`src/rtl/ctrl_cmd_reg.sv`:
```
// CPU-visible control/command register block: static CTRL word, CMD word with a
// 4-phase req/ack handshake to the IP, sticky status flags and a level interrupt.
module ctrl_cmd_reg #(
    parameter int              DW       = 8,
    parameter logic [DW-1:0]   CTRL_RST = '0,
    parameter int              TO_CYC   = 16
) (
    input  logic          clk,
    input  logic          rst_n,
    input  logic [1:0]    cpuaddr_i,
    input  logic          cpuren_i,
    input  logic          cpuwen_i,
    input  logic [DW-1:0] cpudi_i,
    output logic [DW-1:0] cpudo_o,
    output logic [DW-1:0] ctrl_o,
    output logic [DW-1:0] cmd_o,
    output logic          req_o,
    input  logic          ack_i,
    output logic          irq_o
);

    typedef enum logic [1:0] {IDLE, REQ, REL} state_t;

    localparam logic [7:0] TO_LAST = 8'(TO_CYC - 1);

    state_t        state_q, state_d;
    logic [7:0]    cnt_q, cnt_d;
    logic [DW-1:0] ctrl_q, cmd_q;
    logic [2:0]    ien_q;
    logic [2:0]    flags_q, flags_d;   // {overrun, timeout, done}
    logic          irq_q;

    logic          ctrl_wr, cmd_wr, stat_wr, ien_wr;
    logic          cmd_ld, set_done, set_to, set_ovr;
    logic          busy;
    logic [2:0]    clr;

    assign ctrl_wr = cpuwen_i && (cpuaddr_i == 2'd0);
    assign cmd_wr  = cpuwen_i && (cpuaddr_i == 2'd1);
    assign stat_wr = cpuwen_i && (cpuaddr_i == 2'd2);
    assign ien_wr  = cpuwen_i && (cpuaddr_i == 2'd3);

    assign busy = (state_q != IDLE);

    always_comb begin
        state_d  = state_q;
        cnt_d    = cnt_q;
        cmd_ld   = 1'b0;
        set_done = 1'b0;
        set_to   = 1'b0;
        set_ovr  = 1'b0;
        case (state_q)
            IDLE: begin
                if (cmd_wr) begin
                    cmd_ld  = 1'b1;
                    cnt_d   = '0;
                    state_d = REQ;
                end
            end
            REQ: begin
                set_ovr = cmd_wr;
                cnt_d   = (cnt_q == 8'hFF) ? cnt_q : cnt_q + 8'd1;
                // ack is checked first so it wins on the final timeout cycle
                if (ack_i) begin
                    set_done = 1'b1;
                    state_d  = REL;
                end else if (cnt_q == TO_LAST) begin
                    set_to  = 1'b1;
                    state_d = IDLE;
                end
            end
            REL: begin
                set_ovr = cmd_wr;
                if (!ack_i) state_d = IDLE;
            end
            default: state_d = IDLE;
        endcase
    end

    assign clr     = stat_wr ? cpudi_i[3:1] : '0;
    assign flags_d = (flags_q & ~clr) | {set_ovr, set_to, set_done};

    always_ff @(posedge clk or negedge rst_n) begin
        if (!rst_n) begin
            state_q <= IDLE;
            cnt_q   <= '0;
            ctrl_q  <= CTRL_RST;
            cmd_q   <= '0;
            ien_q   <= '0;
            flags_q <= '0;
            irq_q   <= 1'b0;
        end else begin
            state_q <= state_d;
            cnt_q   <= cnt_d;
            flags_q <= flags_d;
            irq_q   <= |(flags_q & ien_q);
            if (ctrl_wr) ctrl_q <= cpudi_i;
            if (cmd_ld)  cmd_q  <= cpudi_i;
            if (ien_wr)  ien_q  <= cpudi_i[2:0];
        end
    end

    always_comb begin
        cpudo_o = '0;
        if (cpuren_i) begin
            case (cpuaddr_i)
                2'd0: cpudo_o = ctrl_q;
                2'd1: cpudo_o = cmd_q;
                2'd2: cpudo_o = {{(DW-4){1'b0}}, flags_q, busy};
                2'd3: cpudo_o = {{(DW-3){1'b0}}, ien_q};
                default: cpudo_o = '0;
            endcase
        end
    end

    assign ctrl_o = ctrl_q;
    assign cmd_o  = cmd_q;
    assign req_o  = (state_q == REQ);
    assign irq_o  = irq_q;

endmodule

```
`config.mk`:
```
export PLATFORM = asap7
export DESIGN_NAME = ctrl_cmd_reg
export DESIGN_NICKNAME = d
export VERILOG_FILES = /design/src/rtl/ctrl_cmd_reg.sv
export SDC_FILE = /design/constraint.sdc
export NUM_CORES = 1
export LEC_CHECK = 0
export BUFFER_PORTS_ARGS = -buffer_cell BUFx2_ASAP7_75t_R
export CAP_MARGIN = 20
export CORE_AREA = 1.2 1.2 8.7 8.9
export CORNER = BC
export CTS_CLUSTER_SIZE = 30
export DETAILED_ROUTE_END_ITERATION = 7
export DIE_AREA = 0 0 9.9 10.1
export HOLD_SLACK_MARGIN = 12.0
export PLACE_DENSITY = 0.76
export SLEW_MARGIN = 0
export SYNTH_ARGS = -nofsm -noshare
export SYNTH_HDL_FRONTEND = slang
export SYNTH_SLANG_ARGS = --single-unit
export TNS_END_PERCENT = 10
```
`constraint.sdc`:
```
# times in ps, capacitances in fF
create_clock -name clk -period 165 [get_ports clk]
set_input_delay 24.75 -clock clk [delete_from_list [all_inputs] [get_ports clk]]
set_output_delay 24.75 -clock clk [all_outputs]
set_load 2 [all_outputs]
```
---- Yosys cells after proc, flatten, opt, wreduce, memory -nomap -nowiden ----
Index checks and enable logic that the tools add are counted.
word-level totals
  flip-flop bits (word level) ............. 33
  bits in latches ......................... 0
  memory bits (writable) .................. 0
  memory bits (read-only) ................. 0
  input port bits ......................... 15
  logic and storage cells ................. 54
  memories ................................ 0
cells by class
  $add $sub $neg .......................... 1
  multiply operators ...................... 0
  div/mod/pow operators ................... 0
  $lt $le $gt $ge ......................... 0
  equality and inequality tests ........... 11
  shifts and indexed selects .............. 0
  multiplexer cells ....................... 19
  bitwise logic cells ..................... 4
  reduce and logical (&&, ||, !) cells .... 12
operators by type and width
  cell                                                    count
  case mux 8 bit (4 select lines)                         1
  2-to-1 mux 8 bit                                        3
  case mux 8 bit (2 select lines)                         1
  adder 8 x 1 -> 8 bit (second input constant)            1
  equality test 8 x 4 -> 1 bit (second input constant)    1
  equality test 8 bit (second input constant)             1
  2-to-1 mux 1 bit                                        8
  2-to-1 mux 2 bit                                        4
  bitwise AND 3 bit                                       2
  equality test 2 bit (second input constant)             3
  inequality test 2 bit (second input constant)           3
  case mux 2 bit (3 select lines)                         1
  AND reduction 3 bit                                     2
  equality test 2 x 1 -> 1 bit (second input constant)    2
  logical AND 1 bit                                       4
  logical NOT 2 bit                                       2
  nonzero test 2 bit                                      2
  2-to-1 mux 3 bit                                        1
  inequality test 3 x 1 -> 1 bit (second input constant)  1
  inverter 3 bit                                          1
  bitwise OR 3 bit                                        1
  OR reduction 3 bit                                      1
  OR reduction 2 bit                                      1

---- Logic depth before layout (Yosys ltp) ----
Gate-level depths: netlist of run 1.
  word-level depth ........................ 6
  mapped depth ............................ 6
  gate-level depth less buffers ........... 5

---- Least setup slack after synthesis of run 1 ----
OpenSTA, ideal clock, no wires.
  path kind ............................... reg2reg
  start ................................... register cnt_q[0]
  end ..................................... register cnt_q[3]
  arrival ................................. 158.6 ps
  data required time ...................... 149.4 ps
  setup slack ............................. -9.2 ps
  stages on the path, launching flop included .. 6
  path buffers ............................ 1
  clock period less this slack ............ 174.2 ps
  cells stage by stage .................... DFFASRHQNx1 OR4x2 OA211x2 BUFx6f OA22x2 OAI22x1
between the ends
  word-level cells in the longest chain between the ends .. 3
  elaborated cells on any way between the ends .. 6
RTL lines
  item                                                                           line  RTL
  start: declaration                                                             27    logic [7:0] cnt_q, cnt_d;
  start signal: assignment                                                       94    cnt_q <= cnt_d;
  adder 8 x 1 -> 8 bit / equality test 8 bit (equally long branches)             62    cnt_d = (cnt_q == 8'hFF) ? cnt_q : cnt_q + 8'd1;
  2-to-1 mux 8 bit / inequality test 2 bit (equally long branches)               --
  case mux 8 bit (2 select lines) / AND reduction 3 bit (equally long branches)  --
Parallel ways exist; a longest one is shown, timed or not. The select of a mux whose other input is x is not followed.
A chain may end at the register's enable or synchronous reset.

---- Final worst setup path of run 1 ----
  start ................................... register state_q[0]
  end ..................................... output cpudo_o[0]
between the ends
  word-level cells in the longest chain between the ends .. 3
RTL lines
  item                             line  RTL
  start: declaration               26    state_t state_q, state_d;
  start signal: assignment         93    state_q <= state_d;
  nonzero test 2 bit               43    assign busy = (state_q != IDLE);
  case mux 8 bit (4 select lines)  106   case (cpuaddr_i)
  2-to-1 mux 8 bit                 105   if (cpuren_i) begin
  end: declaration                 14    output logic [DW-1:0] cpudo_o,
Every way passes these cells.

==> flow_summary_export.csv, run 1 <==
group,metric,value,unit
route,route.m3.wl,276,µm
floorplan,rows,27,
setup_path,cp-startpoint,"state_q[0]",
grt,grt_max_degree,34,
sta,hold_viol_final,0,
setup_path,worstSetupPathType,"reg2out",
synth,yosys_warnings,1,
grt,grt_pass1_vias,2029,
synth,ys_seq_elements,33,
setup_path,path_cells,"BUFx6f, AND3x1, AOI211x1, OA21x2, BUFx3",
final_layout,fillers,321,
setup_path,reg2reg_from,"cnt_q[1]",
setup_path,cp.arrival,158,ps
floorplan,die_area,100,µm²
status,outcome,"finished, violations left",
sta,min_period_over_period,111,%
final_layout,fin_nets,320,
route,viasPerCell,6.08,
sta,skew,2.79,ps
floorplan,core_area,54.3,µm²
placement,place_congestion,0.558,
floorplan,initial_utilization,49.1,%
setup_path,crit_path_end_kind,"output pin",
synth,avgSynthCellArea,0.135,µm²
synth,yosysSeqAreaShare,46.9,%
sta,finalSetupTns,-63.8,ps
placement,hpwl,425,µm
power_and_ir_drop,power_density,25100,nW/µm²
setup_path,cp_slowest_cell,"DFFASRHQNx1",
route,drt_first_pass_iters,4,
grt,grtUsageTotal,7.04,%
setup_path,cp_max_fo,2,
setup_path,max_stage_delay,48,ps
sta,maxSlewViolCount,0,
final_layout,layout-drive-gt1-share,37.0,%
route,dr.first_iter.drc_count,45,
clocking,cts_root_buf,"BUFx2",
clocking,cts_made_buffers,5,
clocking,ctsHtreeMaxLevel,2,
synth,syn_area,26.7,µm²
final_layout,fin_cells,359,
sta,slew_headroom,66.3,%
placement,dp_slack,-1.21,ps
route,dr.max_layer_used,"M5",
hold_path,hold_path_class,"in2async",
floorplan,ios,41,
route,wl_m4,55,µm
route,ant_nets,0,
sta,rsz0062_at_grt,"true",
floorplan,die_h,10.1,µm
clocking,clk_latency,37,ps
placement,numPortBuffers,40,
placement,dp.cells,335,
clocking,cts_tree,"done",
route,drc,0,
setup_path,crit_required,140,ps
clocking,clk_pin_slew,20,ps
sta,fmax,5.46,GHz
power_and_ir_drop,p_leak,0.0185,µW
sta,timing.hold.ws,13.7,ps
final_layout,syn2layout_area_growth,35.2,%
sta,setup_viol,8,
floorplan,dieWidth,9.90,µm
grt,grt_pass1_wl,903,µm
job,max_cap_violations,0,
sta,worst_slack,-18.2,ps
final_layout,diodes,0,
status,violations,"negative setup slack",
route,wl_m2,200,µm
route,drt_wl_total,556,µm
setup_path,cp-start-kind,"flop",
route,wl_per_cell,1.55,µm
synth,synth_cells,197,
grt,grt_overflow,0,
synth,synth_cell_types,29,
clocking,cts_sinks,33,
sta,tightest_slew,108,ps
power_and_ir_drop,ir_worst_vdd,5840,µV
sta,min_period,183,ps
clocking,cts_buffer_depth,2,
route,vias,2183,
synthesized netlist by cell type, drive strengths merged:
master     count  share of area (%)
AOI211         1               0.66
AOI21          1               0.44
OR4            3                1.2
AO21          25                8.2
XOR2           1               0.60
INV           37                6.1
OA222          1               0.66
AND5           1                1.1
OA211         11                4.8
OA21           6                2.3
OA22           1               0.55
OAI22          4                2.2
OR3            6                2.0
NOR2          15                4.9
AND4           8                3.1
AND3           9                3.0
NAND2         17                5.6
AO221          1               0.55
BUF           10                3.1
TIEHI          1               0.16
OR5            1               0.44
DFFASRHQN     33                 47
OAI21          2               0.87
AND2           2               0.66
logic make-up after synthesis:
kind of cell / synth area share [%]
XOR/XNOR: 0.601
other: 0.164
AO/OA/AOI/OAI: 21.2
buffers and inverters: 9.23
AND/OR/NAND/NOR: 21.9
flip-flops: 46.9
final cells by class:
cell class | count | area, µm² | share of cell area, %
inverters | 37 | 1.65 | 4.57
well taps | 54 | 1.57 | 4.36
multi-input cells | 116 | 11.7 | 32.5
flip-flops and latches | 33 | 12.5 | 34.7
tie cells | 33 | 1.44 | 4.00
clock buffers | 7 | 0.612 | 1.70
repair buffers | 79 | 6.58 | 18.2
path summary, 6_finish.rpt:
check / cells after the start / slack (ps) / end
worst min-delay path: 2 / 14 / cmd_o[4]
worst min register to register: 2 / 49 / ctrl_o[3]
max in group asynchronous: 2 / 127 / state_q[1]
worst max-delay path: 5 / -18 / cpudo_o[0]
worst max register to register: 4 / -4 / cnt_q[3]
min in group clk: 3 / 14 / cmd_o[0]
critical path, delay by kind of cell (launching register included):
kind                   cells  cell delay, ps
AND/OR/NAND/NOR            1              18
buffers and inverters      2              28
AO/OA/AOI/OAI              2              28
flip-flops                 1              48
per-layer routing:
| metal | global-route usage (%) | vias to the layer above |
|---|---|---|
| M5 | 2.86 | 0 |
| M7 | 0 | - |
| M1 | - | 842 |
| M2 | 14.8 | 1182 |
| M6 | 0 | 0 |
| M4 | 2.38 | 32 |
| M3 | 14.4 | 127 |
through the flow:
step,instance area [µm²],utilization (%),power [µW]
after CTS,35.7,65.8,903
after global routing,36.1,66.4,941
after detailed placement,34.0,62.5,723
after floorplan,28.1,-,606
after global placement,34.0,62.5,718
final,36.1,66.4,907
state kept, by name, summed over array words and instances, names as in the netlist:
register / cells
state_q: 2
ien_q: 3
cnt_q: 8
cmd_o: 8
ctrl_o: 8
flags_q: 3
irq_o: 1
power by group:
| part | switching, µW | internal, µW |
|---|---|---|
| logic | 179 | 187 |
| clock network | 95.1 | 75.7 |
| registers | 47.3 | 322 |
cell usage in the layout (no fill, tap or decap), types with 2 or more instances in the layout:
master,netlist,routed
BUFx2,7,53
INVx1,36,36
DFFASRHQNx1,33,33
TIEHIx1,1,33
BUFx3,2,26
AO21x1,25,25
NAND2x1,17,16
NOR2x1,15,15
OA211x2,11,11
AND3x1,9,9
AND4x1,8,8
OA21x2,6,6
BUFx6f,1,6
OR3x1,5,5
OAI22x1,4,4
AND2x2,2,2
OR4x1,2,2
OAI21x1,2,2
repair_timing:
item | in CTS | in global routing
setup endpoints to repair | 7 | 20
pin swaps | 5 | 8
gates resized for setup | 6 | 3
hold endpoints to repair | 54 | 2
hold buffers | 11 | 2
setup buffers | 2 | 2
Power figures use the tool's default switching activity.
==> inputs of run 2 (changes only) <==
--- a/config.mk
+++ b/config.mk
@@ -7,11 +7,11 @@
 export LEC_CHECK = 0
 export BUFFER_PORTS_ARGS = -buffer_cell BUFx2_ASAP7_75t_R
 export CAP_MARGIN = 20
-export CORE_AREA = 1.2 1.2 8.7 8.9
+export CORE_AREA = 1 1 8.5 8.7
 export CORNER = BC
 export CTS_CLUSTER_SIZE = 30
 export DETAILED_ROUTE_END_ITERATION = 7
-export DIE_AREA = 0 0 9.9 10.1
+export DIE_AREA = 0 0 9.5 9.7
 export HOLD_SLACK_MARGIN = 12.0
 export PLACE_DENSITY = 0.76
 export SLEW_MARGIN = 0
==> run 2 against run 1 <==
Against the previous run: the run still ends with negative setup slack unresolved; sequential power decreased by 1%; combinational power increased by 7.4%; clock skew increased by 0.60 ps; sequential share of layout area decreased by 0.93 points; global-route usage increased by 0.92 points; fmax increased by 3.9%; clock power increased by 39%; critical path type unchanged; hold slack improved by 0.31 ps; critical path depth decreased by 1; largest cell class unchanged; via count increased by 0.92%.
==> flow_summary_export.csv, run 2 (synthesis results as in run 1) <==
group,metric,value,unit
sta,rsz0062_at_grt,"true",
sta,min_period_over_period,107,%
route,dr.first_iter.drc_count,16,
power_and_ir_drop,p_leak,0.0194,µW
floorplan,die_area,92.2,µm²
clocking,cts_made_buffers,5,
clocking,cts_tree,"done",
clocking,cts_buffer_depth,2,
status,violations,"negative setup slack",
setup_path,cp_top_family,"flip-flops",
setup_path,max_stage_delay,52,ps
sta,worst_slack,-11.4,ps
setup_path,cp-start-kind,"flop",
clocking,clk_pin_slew,22,ps
route,drt_wl_total,567,µm
sta,setup_viol,7,
route,route.m3.wl,282,µm
final_layout,diodes,0,
setup_path,worstReg2RegEnd,"cnt_q[3]",
placement,place_congestion,0.550,
setup_path,r2r_slack,-4,ps
setup_path,ff2ff_path_depth,4,
sta,skew,3.39,ps
final_layout,layout-drive-gt1-share,39.0,%
sta,maxSlewViolCount,0,
grt,grt_pass1_vias,2079,
floorplan,ios,41,
sta,hold_viol_final,0,
placement,placed_area,33.9,µm²
route,drc,0,
job,max_cap_violations,0,
final_layout,stdcell_area,37.1,µm²
clocking,ctsHtreeMaxLevel,2,
final_layout,final_common_cell,"BUFx2",
final_layout,fillers,293,
power_and_ir_drop,power_density,26900,nW/µm²
clocking,cts_sinks,33,
sta,min_period,176,ps
route,wl_m2,198,µm
grt,grt_overflow,0,
setup_path,crit_required,140,ps
setup_path,path_cells,"AND3x1, AOI211x1, OA21x2, BUFx3",
route,drt_first_pass_iters,4,
hold_path,hold_path_class,"in2async",
setup_path,cp_max_fo,3,
floorplan,dieWidth,9.50,µm
sta,slew_headroom,66.9,%
floorplan,die_h,9.70,µm
setup_path,path_buf_inv,1,
setup_path,cp-startpoint,"state_q[0]",
final_layout,mostFrequentLayoutCells,"BUFx2, INVx1, DFFASRHQNx1, TIEHIx1, BUFx3",
setup_path,worstSetupPathType,"reg2out",
placement,numPortBuffers,40,
route,wl_per_cell,1.54,µm
floorplan,core_area,56.3,µm²
floorplan,rows,28,
route,wl_m4,58,µm
power_and_ir_drop,ir_worst_vdd,5690,µV
route,vias,2203,
grt,grt_max_degree,34,
setup_path,reg2reg_from,"cnt_q[1]",
setup_path,worst-path-stages,4,
final_layout,syn2layout_area_growth,39.0,%
setup_path,endpoint,"cpudo_o[0]",
sta,fmax,5.67,GHz
setup_path,crit_path_end_kind,"output pin",
sta,tightest_slew,106,ps
route,ant_nets,0,
grt,grt_pass1_wl,947,µm
clocking,cts_root_buf,"BUFx2",
floorplan,initial_utilization,47.4,%
placement,hpwl,418,µm
status,outcome,"finished, violations left",
setup_path,cp_slowest_cell,"DFFASRHQNx1",
final_layout,fin_nets,327,
placement,dp_slack,-2.14,ps
setup_path,cp.arrival,152,ps
clocking,clk_latency,38,ps
route,viasPerCell,5.97,
grt,grtUsageTotal,7.96,%
run 2: layer usage:
layer  up-vias  GRT usage (%)  share of wire (%)
M5           0           3.32                4.8
M7           -              0                  0
M3         144           15.4                 50
M4          34           2.57                 10
M2        1168           17.7                 35
M6           0              0                  0
M1         857              -                  -
run 2: cell type report:
cell class | count | area (µm²) | area share [%]
multi-input cells | 116 | 11.7 | 31.6
repair buffers | 86 | 7.16 | 19.3
tie cells | 33 | 1.44 | 3.89
flip-flops and latches | 33 | 12.5 | 33.7
inverters | 37 | 1.66 | 4.48
clock buffers | 8 | 0.948 | 2.56
well taps | 56 | 1.63 | 4.40
run 2: worst reg2reg max path: cells and delay by family, from the launching register on:
kind             cells  stage delay (ps)
AND/OR/NAND/NOR      1               37
AO/OA/AOI/OAI        3               74
flip-flops           1               46
run 2: worst min-delay path by stage:
stage                     slack (ps)  cells past startpoint  startpoint   endpoint
after detailed placement          41                      2  cpudi_i[6]   cmd_o[6]
after global placement            41                      2  cpudi_i[7]   cmd_o[7]
after floorplan                    8                      0       rst_n   cmd_o[0]
final                             14                      2       rst_n  ctrl_o[4]
after global routing              13                      3  cpudi_i[1]   cmd_o[1]
after CTS                         12                      3  cpudi_i[0]   cmd_o[0]
run 2: where the power goes:
group	internal, µW	switching [µW]
clock	136	101
combinational	204	190
sequential	322	43.2
run 2: per-stage QoR:
stage | setup TNS, ps | instances | utilization (%) | power [µW] | hold WS, ps
after global routing | -97.8 | 369 | 65.8 | 1030 | 12.7
final | -53.1 | 369 | 65.8 | 996 | 14.0
after global placement | 0 | 336 | 60.2 | 716 | 41.0
after floorplan | -40.5 | 229 | - | 606 | 7.85
after detailed placement | -2.14 | 336 | 60.2 | 722 | 41.2
after CTS | -55.9 | 365 | 65.2 | 994 | 12.3
run 2: repair_timing:
action | in CTS | in global routing
hold endpoints to repair | 54 | 5
hold buffers | 13 | 3
pin swaps | 5 | 6
setup endpoints to repair | 9 | 14
gates resized for setup | 10 | 1
setup buffers | 8 | 1
